`src/rtl/uart_pkg.sv`:
```
`timescale 1ns/1ps
// Shared types and helpers for the UART transmit path.
package uart_pkg;

    typedef enum logic [2:0] {
        IDLE   = 3'd0,
        START  = 3'd1,
        DATA   = 3'd2,
        PARITY = 3'd3,
        STOP   = 3'd4
    } tx_state_e;

    typedef enum logic [1:0] {
        PAR_NONE = 2'd0,
        PAR_ODD  = 2'd1,
        PAR_EVEN = 2'd2
    } parity_mode_e;

    // Number of bit periods in one frame: start + data + optional parity + stop.
    function automatic int frame_bits(input int data_bits, input int parity_mode,
                                      input int stop_bits);
        return 1 + data_bits + ((parity_mode != 0) ? 1 : 0) + stop_bits;
    endfunction

endpackage

```
`src/rtl/uart_tx_frame_baud_tick.sv`:
```
`timescale 1ns/1ps
// Bit-period divider: pulses tick on the last clk of every bit period.
// clear holds the count at zero so a new frame starts on a bit boundary.
module uart_baud_tick #(
    parameter int CLKS_PER_BIT = 16
) (
    input  logic clk,
    input  logic rst_n,
    input  logic clear,
    output logic tick
);

    localparam int CNT_W = $clog2(CLKS_PER_BIT);
    localparam logic [CNT_W-1:0] LAST = CNT_W'(CLKS_PER_BIT - 1);

    logic [CNT_W-1:0] cnt;

    // Count 0..CLKS_PER_BIT-1 and wrap on each bit boundary.
    always_ff @(posedge clk or negedge rst_n) begin
        if (!rst_n) begin
            cnt <= '0;
        end else if (clear || (cnt == LAST)) begin
            cnt <= '0;
        end else begin
            cnt <= cnt + CNT_W'(1);
        end
    end

    assign tick = !clear && (cnt == LAST);

endmodule

```
`src/rtl/uart_tx_frame.sv`:
```
`timescale 1ns/1ps
// Parametrised UART transmitter: start, DATA_BITS LSB first, optional
// parity, STOP_BITS stop bits. Optional macro UART_TX_HOLD_EN adds a
// one-entry holding register so frames can run back to back.
//
// Handshake: a word is accepted on a rising clk edge where both
// i_start_transmission and o_ready are high; i_data is sampled only then.
// Valid while o_ready is low is ignored and never disturbs the frame in flight.
module uart_tx_frame
    import uart_pkg::*;
#(
    parameter int CLKS_PER_BIT = 16,
    parameter int DATA_BITS    = 8,
    parameter int PARITY_MODE  = 0,
    parameter int STOP_BITS    = 1
) (
    input  logic                 clk,
    input  logic                 i_reset,
    input  logic [DATA_BITS-1:0] i_data,
    input  logic                 i_start_transmission,
    output logic                 o_ready,
    output logic                 o_busy,
    output logic                 o_tx,
    output tx_state_e            dbg_state
);

    localparam int IDX_W = $clog2(DATA_BITS);
    localparam logic [IDX_W-1:0] LAST_IDX = IDX_W'(DATA_BITS - 1);
    localparam logic STOP_LAST = 1'(STOP_BITS - 1);

    if (CLKS_PER_BIT < 2) begin : g_bad_cpb
        $error("uart_tx_frame: CLKS_PER_BIT must be >= 2");
    end
    if (DATA_BITS < 5 || DATA_BITS > 9) begin : g_bad_data
        $error("uart_tx_frame: DATA_BITS must be 5..9");
    end
    if (PARITY_MODE < 0 || PARITY_MODE > 2) begin : g_bad_par
        $error("uart_tx_frame: PARITY_MODE must be 0, 1 or 2");
    end
    if (STOP_BITS < 1 || STOP_BITS > 2) begin : g_bad_stop
        $error("uart_tx_frame: STOP_BITS must be 1 or 2");
    end

    tx_state_e              state, state_nx;
    logic [DATA_BITS-1:0]   shift_q;
    logic                   parity_q;
    logic [IDX_W-1:0]       bit_idx;
    logic                   stop_idx;
    logic                   tick;
    logic                   baud_clear;
    logic                   accept;
    logic                   frame_end;
    logic                   launch;
    logic [DATA_BITS-1:0]   launch_word;

    function automatic logic parity_of(input logic [DATA_BITS-1:0] word);
        return (PARITY_MODE == int'(PAR_ODD)) ? ~^word : ^word;
    endfunction

    // Divider is held cleared while idle so START lasts a full bit period.
    assign baud_clear = (state == IDLE);

    uart_baud_tick #(.CLKS_PER_BIT(CLKS_PER_BIT)) u_baud (
        .clk   (clk),
        .rst_n (i_reset),
        .clear (baud_clear),
        .tick  (tick)
    );

    assign accept    = i_start_transmission && o_ready;
    assign frame_end = (state == STOP) && tick && (stop_idx == STOP_LAST);

`ifdef UART_TX_HOLD_EN
    logic                 hold_valid;
    logic [DATA_BITS-1:0] hold_data;

    assign o_ready     = !hold_valid;
    // A new frame launches from IDLE or straight out of STOP; the held word wins.
    assign launch      = ((state == IDLE) || frame_end) && (hold_valid || accept);
    assign launch_word = hold_valid ? hold_data : i_data;

    // Holding register: fill on accept unless the word goes straight to the shifter.
    always_ff @(posedge clk or negedge i_reset) begin
        if (!i_reset) begin
            hold_valid <= 1'b0;
            hold_data  <= '0;
        end else if (accept && !(launch && !hold_valid)) begin
            hold_valid <= 1'b1;
            hold_data  <= i_data;
        end else if (launch) begin
            hold_valid <= 1'b0;
        end
    end
`else
    assign o_ready     = (state == IDLE);
    assign launch      = (state == IDLE) && accept;
    assign launch_word = i_data;
`endif

    // State register.
    always_ff @(posedge clk or negedge i_reset) begin
        if (!i_reset) begin
            state <= IDLE;
        end else begin
            state <= state_nx;
        end
    end

    // Next-state and line/busy outputs.
    always_comb begin
        state_nx = state;
        o_tx     = 1'b1;
        o_busy   = 1'b1;
        case (state)
            IDLE: begin
                o_busy = 1'b0;
                if (launch) state_nx = START;
            end
            START: begin
                o_tx = 1'b0;
                if (tick) state_nx = DATA;
            end
            DATA: begin
                o_tx = shift_q[0];
                if (tick && (bit_idx == LAST_IDX)) begin
                    state_nx = (PARITY_MODE != 0) ? PARITY : STOP;
                end
            end
            PARITY: begin
                o_tx = parity_q;
                if (tick) state_nx = STOP;
            end
            STOP: begin
                if (frame_end) state_nx = launch ? START : IDLE;
            end
            default: begin
                state_nx = IDLE;
            end
        endcase
    end

    // Shift register, precomputed parity and bit/stop index counters.
    always_ff @(posedge clk or negedge i_reset) begin
        if (!i_reset) begin
            shift_q  <= '0;
            parity_q <= 1'b0;
            bit_idx  <= '0;
            stop_idx <= 1'b0;
        end else begin
            if (launch) begin
                shift_q  <= launch_word;
                parity_q <= parity_of(launch_word);
            end
            if ((state == START) && tick) begin
                bit_idx <= '0;
            end
            if ((state == DATA) && tick) begin
                shift_q <= shift_q >> 1;
                bit_idx <= bit_idx + IDX_W'(1);
            end
            if ((state_nx == STOP) && (state != STOP)) begin
                stop_idx <= 1'b0;
            end else if ((state == STOP) && tick) begin
                stop_idx <= ~stop_idx;
            end
        end
    end

    assign dbg_state = state;

endmodule
```
`config.mk`:
```
export PLATFORM = asap7
export DESIGN_NAME = uart_tx_frame
export DESIGN_NICKNAME = d
export VERILOG_FILES = /design/src/rtl/uart_pkg.sv /design/src/rtl/uart_tx_frame_baud_tick.sv /design/src/rtl/uart_tx_frame.sv
export SDC_FILE = /design/constraint.sdc
export NUM_CORES = 1
export LEC_CHECK = 0
export ABC_AREA = 0
export BUFFER_PORTS_ARGS = -buffer_cell BUFx4_ASAP7_75t_R
export CORE_MARGIN = 0.75
export CORE_UTILIZATION = 30
export CORNER = TC
export DETAILED_ROUTE_END_ITERATION = 8
export PLACE_DENSITY = 0.51
export SKIP_LAST_GASP = 1
export SLEW_MARGIN = 20
export SYNTH_ARGS = -nofsm -noshare
export SYNTH_HDL_FRONTEND = slang
export SYNTH_SLANG_ARGS = --single-unit
```
`constraint.sdc`:
```
# times in ps, capacitances in fF
create_clock -name clk -period 650 [get_ports clk]
set_input_delay 32.5 -clock clk [delete_from_list [all_inputs] [get_ports clk]]
set_output_delay 32.5 -clock clk [all_outputs]
set_load 5 [all_outputs]
```
==> results of run 1 <==
-- stage by stage --
stage / instances / worst slack (ps) / hold slack [ps]
finish: 202 / 348.8 / 2.039
CTS: 202 / 346.8 / 1.585
floorplan: 134 / 381.6 / 11.34
detailed placement: 198 / 353.5 / 43.64
global route: 202 / 335.0 / 0.5058
global placement: 198 / 360.8 / 43.77
-- flip-flops by register name (all words and copies together) (netlist names) --
register    flops
bit_idx         3
dbg_state       3
stop_idx        1
u_baud.cnt      4
parity_q        1
shift_q         8
-- metal layers --
layer | global-route usage [%] | wire (um) | vias to the layer above
M7 | 0 | 0 | -
M6 | 0 | 0 | 0
M5 | 1.639 | 9 | 0
M4 | 1.513 | 22 | 14
M3 | 9.646 | 145 | 67
M2 | 11.90 | 129 | 669
M1 | - | - | 441
-- cell families after synthesis --
kind of cell,Yosys count
and+or+nand+nor,38
DFF,20
xor gates and xnor gates,8
AOI/OAI and AO/OA,31
other,1
buffers and inverters,17
-- worst min path at each step --
stage / from / to / slack, ps
5_1_grt: i_reset / parity_q / 0.5
3_3_place_gp: i_reset / bit_idx[2] / 44
4_1_cts: i_reset / parity_q / 2
3_5_place_dp: i_reset / bit_idx[2] / 44
2_1_floorplan: i_reset / bit_idx[0] / 11
6_report: i_reset / parity_q / 2
-- cell type report --
| cell class | count | share of cell area, % |
|---|---|---|
| Multi-Input combinational cell | 77 | 39.62 |
| Sequential cell | 20 | 36.72 |
| Timing Repair Buffer | 17 | 8.263 |
| Tap cell | 54 | 7.627 |
| Tie cell | 20 | 4.237 |
| Inverter | 11 | 2.472 |
| Clock buffer | 3 | 1.059 |
-- power by group --
| group | internal, uW | switching [uW] |
|---|---|---|
| clock network | 4.84 | 10.9 |
| registers | 52.5 | 16.8 |
| logic | 39.6 | 36.5 |
| total | 96.9 | 64.2 |
-- placed cells by master (no fill, tap or decap), drive strengths merged --
master	instances
AND2	4
AND3	9
AND4	1
AO21	6
AO221	3
AO32	2
AOI21	6
BUF	20
DFFASRHQN	20
INV	11
NAND2	10
NOR2	6
OA21	5
OA211	5
OAI21	3
OAI22	1
OR2	1
OR3	4
OR4	3
TIEHI	20
XNOR2	7
XOR2	1
-- worst register-to-register path: stages (launching register included) --
cell                     delay, ps
DFFASRHQNx1_ASAP7_75t_R         81
OR4x2_ASAP7_75t_R               65
OR4x1_ASAP7_75t_R               68
OA211x2_ASAP7_75t_R             54
AOI21x1_ASAP7_75t_R             13
==> impl_summary.log, run 1 <==
[metrics] Synth Area per Inst: 0.1476 sq um
[metrics] clk_skew: roughly 3.3 ps
[metrics] Pins Over Slew Limit: 0
[metrics] die boundary width: about 9 um
[metrics] Cell Area, Synth: roughly 17 sq um
[metrics] kind of path behind the tightest hold check: input port to async pin
[metrics] simple-gate portion of the synthesized area: about a fifth
[metrics] Leakage: 0.01331 uW
[metrics] multi-input logic area: a little over 8 sq um
[metrics] critical path capture point: o_busy
[metrics] initial core utilization: a little under a third
[metrics] sum of net half-perimeters after detailed placement: around 230 um
[metrics] I/O pin count: 17
[metrics] crit path kind: register to primary output
[metrics] critical path, cell by cell: AND3x1, INVx1, BUFx4
[metrics] Total Nets Final: between 150 and 200
[metrics] area share of xor/xnor cells in the synthesized design: ~7.6%
[metrics] total power per unit cell area: between 7000 and 8000 nW/um^2
[metrics] number of detailed-route iterations in the first pass: 3
[metrics] Sequential Area: approximately 7.6 sq um
[metrics] total clock buffers created by CTS: 3
[metrics] clk sinks: 20
[metrics] Critical Path Source: dbg_state[2]
[metrics] Final ANT Viol Nets: 0
[metrics] biggest area contributors in the synthesized netlist: DFFASRHQNx1_ASAP7_75t_R 45%, XNOR2x2_ASAP7_75t_R 6.6%, NAND2x1_ASAP7_75t_R 5.2%
[metrics] portion of the post-synthesis area used by sequential elements: 44.67%
[metrics] Vias/cell: 5.896
[metrics] cell class contributing the biggest share of worst-path delay: flip-flops
[metrics] number of global-route vias before repair: roughly 1100
[metrics] drt drc: 0
[metrics] height of the die: around 9 um
[metrics] TritonCTS clock tree: done
[metrics] Final Hold Vio Count: 0
[metrics] combined buffer and inverter count along the critical path: 2
[metrics] Arrival @ worst endpoint: 269 ps
[metrics] detail-routed net length per standard cell: around 1.5 um
[metrics] Row Count: 27
[metrics] final antenna diode count: 0
[metrics] Setup violations, final: 0
[metrics] number of hold buffers added after CTS: 1
[metrics] depth of the worst register-to-register path: 4
[metrics] final-layout setup total negative slack: 0 ps
[metrics] 1st-iter DRT viols: 35
[metrics] adder and majority gate portion of the synthesized area: 0%
[metrics] top fanout value on the critical path: 11
[metrics] Distinct cells, synth: 27
[metrics] cell with the largest stage delay on the worst path: DFFASRHQNx1_ASAP7_75t_R
[metrics] top-area cell type share of the netlist area: between 40% and 50%
[metrics] Final period util: between 40% and 50%
[metrics] CTS H-tree lvls: 1
[metrics] DIE AREA: roughly 81 sq um
[metrics] Max transition margin: 68.52%
[metrics] CP startpoint kind: register
[metrics] reported max-cap violation count: 0
[metrics] wirelength, routed: approximately 300 um
[metrics] RSZ-0062 raised after global routing: no
[metrics] Remaining Overflow, GRT: 0
[metrics] GPL Wtd Cong: 0.5183
[metrics] post-layout min period: roughly 300 ps
[metrics] maximum clock rate: about 3300 MHz
[metrics] clock slew at reported path FFs: between 30 and 40 ps
[metrics] run status: complete, no violations
[metrics] # port buffers: 16
[metrics] root buffer selected by CTS: BUFx2_ASAP7_75t_R
[metrics] total number of vias: between 1000 and 1500
[metrics] endpoint type of the worst setup path: primary output
[metrics] largest net degree at the start of global routing: 21
[metrics] dominant cell type by area after synthesis: DFFASRHQNx1_ASAP7_75t_R
[metrics] Worst-Margin Slew: ~100 ps
[metrics] filler instances: roughly 290
[metrics] count of state elements after synthesis: 20
[metrics] reg-to-reg critical path startpoint: u_baud.cnt[0]
[metrics] fraction of synthesis flops using an asynchronous set or reset pin: between 90% and 100%
[metrics] Compound-Gate Fraction of Synth Area: between 20 and 25%
[metrics] post-route cell area: slightly above 20 sq um
[metrics] share of post-route cells with drive strength above 1: between 30% and 40%
[metrics] total number of yosys warnings: 1
[metrics] Gate Count Post-Synth: between 100 and 150
[metrics] capturing point of the worst reg2reg path: shift_q[6]
[metrics] area delta synth->final: 21.65%
[metrics] predominant post-synthesis flop cell: DFFASRHQNx1_ASAP7_75t_R
[metrics] minimum setup slack among reg-to-reg paths: ~350 ps
[metrics] count leader, synth: DFFASRHQNx1_ASAP7_75t_R
[metrics] Core Footprint: 54.72 sq um
[metrics] clk buf depth: 2
[metrics] count of instances resized after the clock tree is built: 0
[metrics] delay of the slowest cell on the worst path: ~100 ps
[metrics] Max VDD drop: 1.118 mV
[metrics] Req. time, crit path: between 600 and 700 ps
[metrics] global-route wire length before repair: around 510 um
[metrics] most used standard cells in the synthesized netlist: 20 x DFFASRHQNx1_ASAP7_75t_R, 10 x NAND2x1_ASAP7_75t_R, 9 x AND3x1_ASAP7_75t_R, 9 x INVx1_ASAP7_75t_R, 7 x XNOR2x2_ASAP7_75t_R
[metrics] clock insertion delay at the later pin of the skew report: around 46 ps
[metrics] Post CTS Setup Buffer Count: 0
[metrics] instance area after placement: roughly 20 sq um
[metrics] Worst path depth: 3
[metrics] overall power after layout: about 160 uW
[metrics] Post-Route Utilization: between 30% and 40%
[metrics] largest family of logic cells by synthesized area: compound AO/OA/AOI/OAI gates
[metrics] gr usage total: 5.058%
Note: power is estimated with default switching activity, not from simulation.
==> run 2, diff against run 1 <==
- ABC_AREA: 0 -> 1
- PLACE_DENSITY: 0.51 -> 0.52
- clock period: 650 -> 240 ps (I/O delays scaled with it)
==> impl_summary.log, run 2 <==
[metrics] top-area cell type share of the netlist area: 44.18%
[metrics] gr usage total: slightly above 5%
[metrics] area delta synth->final: 37.64%
[metrics] critical path, cell by cell: BUFx3, BUFx6f, NAND2x2, AO32x1, BUFx6f
[metrics] topmost layer with routed signal wires: M5
[metrics] endpoint type of the worst setup path: primary output
[metrics] overall power after layout: about 120 uW
[metrics] Sequential Area: roughly 7.6 sq um
[metrics] DIE AREA: between 80 and 90 sq um
[metrics] number of global-route vias before repair: 1272
[metrics] non-filler instance count after layout: approximately 230
[metrics] global-route wire length before repair: about 520 um
[metrics] final antenna diode count: 0
[metrics] CTS H-tree lvls: 1
[metrics] count leader, synth: DFFASRHQNx1_ASAP7_75t_R
[metrics] length of routed M4 wiring: roughly 12 um
[metrics] Vias/cell: 5.203
[metrics] number of flip-flops in the largest register: 8
[metrics] Compound-Gate Fraction of Synth Area: a little over a fifth
[metrics] multi-input logic area: 8.486 sq um
[metrics] register ranked first by flip-flop count: shift_q
[metrics] Setup violations, final: 0
[metrics] predominant post-synthesis flop cell: DFFASRHQNx1_ASAP7_75t_R
[metrics] Core Footprint: approximately 55 sq um
[metrics] clk sinks: 20
[metrics] reported max-cap violation count: 0
[metrics] 1st-iter DRT viols: 26
[metrics] # port buffers: 16
[metrics] Final ANT Viol Nets: 0
[metrics] total power per unit cell area: between 5000 and 6000 nW/um^2
[metrics] hold path depth: 4
[metrics] depth of the worst register-to-register path: 6
[metrics] dominant cell type by area after synthesis: DFFASRHQNx1_ASAP7_75t_R
[metrics] tightest hold margin: between 3 and 4 ps
[metrics] WHS Endpoint: shift_q[3]
[metrics] most used standard cells in the synthesized netlist: 20 x DFFASRHQNx1_ASAP7_75t_R, 17 x INVx1_ASAP7_75t_R, 17 x OAI21x1_ASAP7_75t_R
[metrics] Post-Route Utilization: between 40 and 50%
[metrics] adder and majority gate portion of the synthesized area: 0%
[metrics] instance area after placement: approximately 22 sq um
[metrics] RSZ-0062 raised after global routing: yes
[metrics] TritonCTS clock tree: done
[metrics] Pins Over Slew Limit: 0
[metrics] height of the die: 9.063 um
[metrics] biggest area contributors in the synthesized netlist: DFFASRHQNx1_ASAP7_75t_R 44%, OAI21x1_ASAP7_75t_R 12%, AOI22x1_ASAP7_75t_R 5.9%
[metrics] root buffer selected by CTS: BUFx2_ASAP7_75t_R
[metrics] leading cell types in the layout, fill and taps excluded: 20 x DFFASRHQNx1_ASAP7_75t_R, 20 x TIEHIx1_ASAP7_75t_R, 17 x OAI21x1_ASAP7_75t_R, 15 x INVx1_ASAP7_75t_R
[metrics] die boundary width: 9.063 um
[metrics] Worst-Margin Slew: 93.27 ps
[metrics] clk_skew: 3.304 ps
[metrics] total clock buffers created by CTS: 3
[metrics] cell with the largest stage delay on the worst path: DFFASRHQNx1_ASAP7_75t_R
[metrics] wire length on M3: 157 um
[metrics] total number of yosys warnings: 1
[metrics] clock slew at reported path FFs: about 34 ps
[metrics] wirelength, routed: a little under 300 um
[metrics] maximum clock rate: 4239 MHz
[metrics] crit path kind: register to primary output
[metrics] M2 wire length: between 100 and 150 um
[metrics] delay of the slowest cell on the worst path: 66 ps
[metrics] Final period util: a little over nine tenths
[metrics] total number of vias: 1181
[metrics] initial core utilization: between 30% and 40%
[metrics] simple-gate portion of the synthesized area: approximately a fifth
[metrics] capturing point of the worst reg2reg path: shift_q[5]
[metrics] I/O pin count: 17
[metrics] Gate Count Post-Synth: about 110
[metrics] post-layout min period: approximately 240 ps
[metrics] Final Hold Vio Count: 0
[metrics] drt drc: 0
[metrics] share of post-route cells with drive strength above 1: 41.04%
[metrics] CP startpoint kind: register
[metrics] portion of the post-synthesis area used by sequential elements: 44.18%
[metrics] cell with the most instances on the worst path: BUFx6f_ASAP7_75t_R
[metrics] minimum setup slack among reg-to-reg paths: between 9 and 10 ps
[metrics] count of state elements after synthesis: 20
[metrics] kind of path behind the tightest hold check: input port to register
[metrics] Total Nets Final: 186
[metrics] clk buf depth: 2
[metrics] top fanout value on the critical path: 3
[metrics] Leakage: 0.02212 uW
[metrics] GPL Wtd Cong: between 0.4 and 0.5
[metrics] Max transition margin: a little under three quarters
[metrics] filler instances: roughly 280
[metrics] Arrival @ worst endpoint: about 220 ps
[metrics] largest family of logic cells by synthesized area: compound AO/OA/AOI/OAI gates
[metrics] clock insertion delay at the later pin of the skew report: 46 ps
[metrics] Distinct cells, synth: 29
[metrics] area share of xor/xnor cells in the synthesized design: ~6.5%
[metrics] Remaining Overflow, GRT: 0
[metrics] largest net degree at the start of global routing: 21
[metrics] number of detailed-route iterations in the first pass: 2
[metrics] post-route cell area: 23.62 sq um
[metrics] Row Count: 27
[metrics] fraction of synthesis flops using an asynchronous set or reset pin: 100.0%
[metrics] reg-to-reg critical path startpoint: dbg_state[2]
[metrics] Max VDD drop: around 1.9 mV
[metrics] sum of net half-perimeters after detailed placement: between 200 and 250 um
[metrics] largest registers: shift_q x8, u_baud.cnt x4
[metrics] detail-routed net length per standard cell: between 1 and 1.5 um
[metrics] Synth Area per Inst: 0.1519 sq um
[metrics] Req. time, crit path: around 230 ps
[metrics] Hold Path Origin: i_data[3]
[metrics] run status: complete, no violations
[metrics] Cell Area, Synth: ~17 sq um
[metrics] placed instance count: roughly 200
-- run 2: power by group --
group / internal (uW) / switching [uW]
sequential: 59.2 / 0
clock: 13.1 / 29.3
combinational: 13.4 / 9.84
total: 85.6 / 39.1
-- run 2: critical path, delay by kind of cell (launching register included) --
family | cells | cell delay, ps
DFF | 1 | 66
buffers and inverters | 3 | 70
and+or+nand+nor | 1 | 12
AOI/OAI and AO/OA | 1 | 29
-- run 2: cell type report --
| cell class | instances | area share, % |
|---|---|---|
| Tie cell | 20 | 3.704 |
| Inverter | 20 | 4.568 |
| Clock buffer | 3 | 0.9259 |
| Tap cell | 54 | 6.667 |
| Multi-Input combinational cell | 70 | 35.93 |
| Timing Repair Buffer | 40 | 16.11 |
| Sequential cell | 20 | 32.10 |
-- run 2: metal layers --
layer / vias up / track usage, %
M1: 466 / -
M2: 663 / 10.68
M3: 36 / 10.95
M4: 16 / 1.139
M5: 0 / 2.007
M6: 0 / 0
M7: - / 0
-- run 2: worst max path at each step --
stage | start | to | slack [ps] | depth (start not counted)
after floorplan | dbg_state[1] | shift_q[7] | 0.1 | 6
after global placement | u_baud.cnt[0] | dbg_state[1] | 11 | 6
after detailed placement | u_baud.cnt[0] | dbg_state[1] | 6 | 6
after CTS | dbg_state[2] | o_busy | 1 | 5
after global routing | dbg_state[2] | o_tx | -5 | 5
final | dbg_state[2] | o_tx | 4 | 5
-- run 2: through the flow --
stage | setup WS [ps] | setup TNS (ps)
after floorplan | 0.1231 | 0
after detailed placement | 6.196 | 0
final | 4.104 | 0
after global routing | -5.145 | -5.145
after CTS | 1.182 | 0
after global placement | 10.67 | 0
-- run 2: what timing repair did --
| action | 4_1_cts | 5_1_grt |
|---|---|---|
| resized for setup | 10 | 4 |
| pin swaps | 1 | 0 |
| hold buffers | 11 | 0 |
| hold endpoints to repair | 29 | 0 |
| setup endpoints to repair | 2 | 12 |
| setup buffers | 5 | 3 |
-- run 2: cell families (layout without fill, tap and decap cells) --
logic type	after synthesis	after routing
AOI/OAI and AO/OA	30	30
and+or+nand+nor	33	33
buffers and inverters	22	63
DFF	20	20
xor gates and xnor gates	7	7
other	1	20
==> run 3, diff against run 2 <==
- ABC_AREA: 1 -> not set
==> impl_summary.log, run 3 (synthesized netlist as in run 1, its figures left out) <==
[metrics] run status: complete, but fails checks
[metrics] violations in the final reports: setup timing
[metrics] Worst-Margin Slew: 91.37 ps
[metrics] 1st-iter DRT viols: 45
[metrics] Critical Path Source: u_baud.cnt[1]
[metrics] global-route wire length before repair: 571 um
[metrics] largest registers: shift_q x8, u_baud.cnt x4
[metrics] clk buf depth: 2
[metrics] highest-utilization routing layer at the global route stage: M2
[metrics] Setup violations, final: 3
[metrics] cell with the largest stage delay on the worst path: DFFASRHQNx1_ASAP7_75t_R
[metrics] die boundary width: around 9 um
[metrics] number of flip-flops in the largest register: 8
[metrics] sum of net half-perimeters after detailed placement: between 200 and 300 um
[metrics] reg-to-reg critical path startpoint: u_baud.cnt[1]
[metrics] root buffer selected by CTS: BUFx2_ASAP7_75t_R
[metrics] depth of the worst register-to-register path: 4
[metrics] crit path kind: register to register
[metrics] post-layout min period: 242.3 ps
[metrics] minimum setup slack among reg-to-reg paths: -2 ps
[metrics] final-layout setup total negative slack: -4.154 ps
[metrics] overall power after layout: 520.4 uW
[metrics] top fanout value on the critical path: 5
[metrics] register ranked first by flip-flop count: shift_q
[metrics] height of the die: ~9 um
[metrics] Remaining Overflow, GRT: 0
[metrics] total number of vias: 1293
[metrics] maximum clock rate: between 4000 and 5000 MHz
[metrics] share of post-route cells with drive strength above 1: 44.32%
[metrics] endpoint type of the worst setup path: register
[metrics] delay of the slowest cell on the worst path: just under 70 ps
[metrics] post-route setup slack: -2.325 ps
[metrics] critical path capture point: shift_q[4]
[metrics] DIE AREA: about 81 sq um
[metrics] Total Nets Final: between 150 and 200
[metrics] number of detailed-route iterations in the first pass: 3
[metrics] final antenna diode count: 0
[metrics] clk_skew: approximately 4.1 ps
[metrics] number of global-route vias before repair: between 1000 and 1500
[metrics] Max VDD drop: slightly above 4 mV
[metrics] post-place setup slack: -33.16 ps
[metrics] Req. time, crit path: 270 ps
[metrics] wirelength, routed: roughly 350 um
[metrics] I/O pin count: 17
[metrics] Final period util: 101.0%
[metrics] instance area after placement: around 21 sq um
[metrics] critical path, cell by cell: OR4x2, OR4x2, OA211x2, AOI21x1
[metrics] clock insertion delay at the later pin of the skew report: about 47 ps
[metrics] area delta synth->final: 38.75%
[metrics] CTS H-tree lvls: 1
[metrics] capturing point of the worst reg2reg path: shift_q[4]
[metrics] Leakage: roughly 0.018 uW
[metrics] Arrival @ worst endpoint: 272 ps
[metrics] Final Hold Vio Count: 0
[metrics] post-route cell area: around 24 sq um
[metrics] M3 capacity usage during global routing: between 10% and 20%
[metrics] total clock buffers created by CTS: 3
[metrics] Vias/cell: 5.622
[metrics] Pins Over Slew Limit: 0
[metrics] filler instances: approximately 300
[metrics] cell with the most instances on the worst path: OR4x2_ASAP7_75t_R
[metrics] Max transition margin: 71.45%
[metrics] detail-routed net length per standard cell: 1.504 um
[metrics] M4 usage in global routing: under 10%
[metrics] TritonCTS clock tree: done
[metrics] M2 GRT Util: 14.37%
[metrics] RSZ-0062 raised after global routing: yes
[metrics] clk sinks: 20
[metrics] drt drc: 0
[metrics] GPL Wtd Cong: about 0.54
[metrics] Final ANT Viol Nets: 0
[metrics] Row Count: 27
[metrics] initial core utilization: 31.01%
[metrics] gr usage total: roughly 5.8%
[metrics] clock slew at reported path FFs: ~36 ps
[metrics] CP startpoint kind: register
[metrics] # port buffers: 16
[metrics] kind of path behind the tightest hold check: input port to async pin
[metrics] Core Footprint: 54.72 sq um
[metrics] total power per unit cell area: 22100 nW/um^2
[metrics] reported max-cap violation count: 0
[metrics] largest net degree at the start of global routing: 21
[metrics] leading cell types in the layout, fill and taps excluded: 20 x DFFASRHQNx1_ASAP7_75t_R, 20 x TIEHIx1_ASAP7_75t_R, 16 x BUFx3_ASAP7_75t_R, 14 x BUFx4_ASAP7_75t_R
==> run 3: cell count changes in the layout (fill, tap and decap cells not counted), moves of 4 or more <==
cell,change
AO21x1_ASAP7_75t_R,+5
AND3x1_ASAP7_75t_R,+6
AOI21x1_ASAP7_75t_R,+5
XOR2x2_ASAP7_75t_R,-5
OA211x2_ASAP7_75t_R,+5
BUFx3_ASAP7_75t_R,+6
BUFx2_ASAP7_75t_R,-4
INVx1_ASAP7_75t_R,-7
XNOR2x2_ASAP7_75t_R,+6
NAND2x2_ASAP7_75t_R,-4
AOI22x1_ASAP7_75t_R,-7
NAND2x1_ASAP7_75t_R,+5
OAI21x1_ASAP7_75t_R,-14
==> run 3: area by class of cell <==
type | count | area, sq um | share of cell area [%]
clock buffer | 4 | 0.3937 | 1.672
sequential | 20 | 7.582 | 32.20
inverter | 11 | 0.5395 | 2.291
timing repair buffer | 43 | 4.214 | 17.89
tap | 54 | 1.575 | 6.687
tie | 20 | 0.8748 | 3.715
multi-input combinational | 78 | 8.369 | 35.54
==> run 3: where the power goes <==
group	leakage (uW)	switching [uW]	internal (uW)
combinational	0.0144	135	157
sequential	0.00332	28.7	142
clock	0.000443	30.9	26.9
==> run 3: metal layers <==
metal | vias up | share of wire (%) | wire length, um
M7 | - | 0 | 0
M6 | 0 | 0 | 0
M5 | 0 | 1.2 | 4
M4 | 6 | 7.2 | 25
M3 | 58 | 50 | 173
M2 | 730 | 41 | 142
M1 | 499 | - | -
==> run 3: through the flow <==
step	utilization (%)	hold slack, ps	std cells
floorplan	-	-9.163	134
global placement	38.96	23.09	209
detailed placement	38.96	23.28	209
CTS	42.37	3.735	228
global route	43.03	1.148	230
finish	43.03	5.875	230
==> run 3: worst min path at each step <==
stage              endpoint  slack [ps]  cells past startpoint
2_1_floorplan    bit_idx[0]          -9                      0
3_3_place_gp       stop_idx          23                      1
3_5_place_dp       stop_idx          23                      1
4_1_cts        dbg_state[0]           4                      3
5_1_grt        dbg_state[0]           1                      3
6_report           stop_idx           6                      3
==> run 3: repair_timing <==
item                       CTS  global route
hold buffers                 7             0
setup endpoints to repair   13            10
gates resized for setup      9             6
hold endpoints to repair    25             0
gates cloned                 1             0
setup buffers                7             2
pin swaps                    4             4
==> run 3: critical path, delay by kind of cell (launching register included) <==
| family | cells | cell delay, ps |
|---|---|---|
| AOI/OAI and AO/OA | 2 | 54 |
| DFF | 1 | 67 |
| and+or+nand+nor | 2 | 104 |
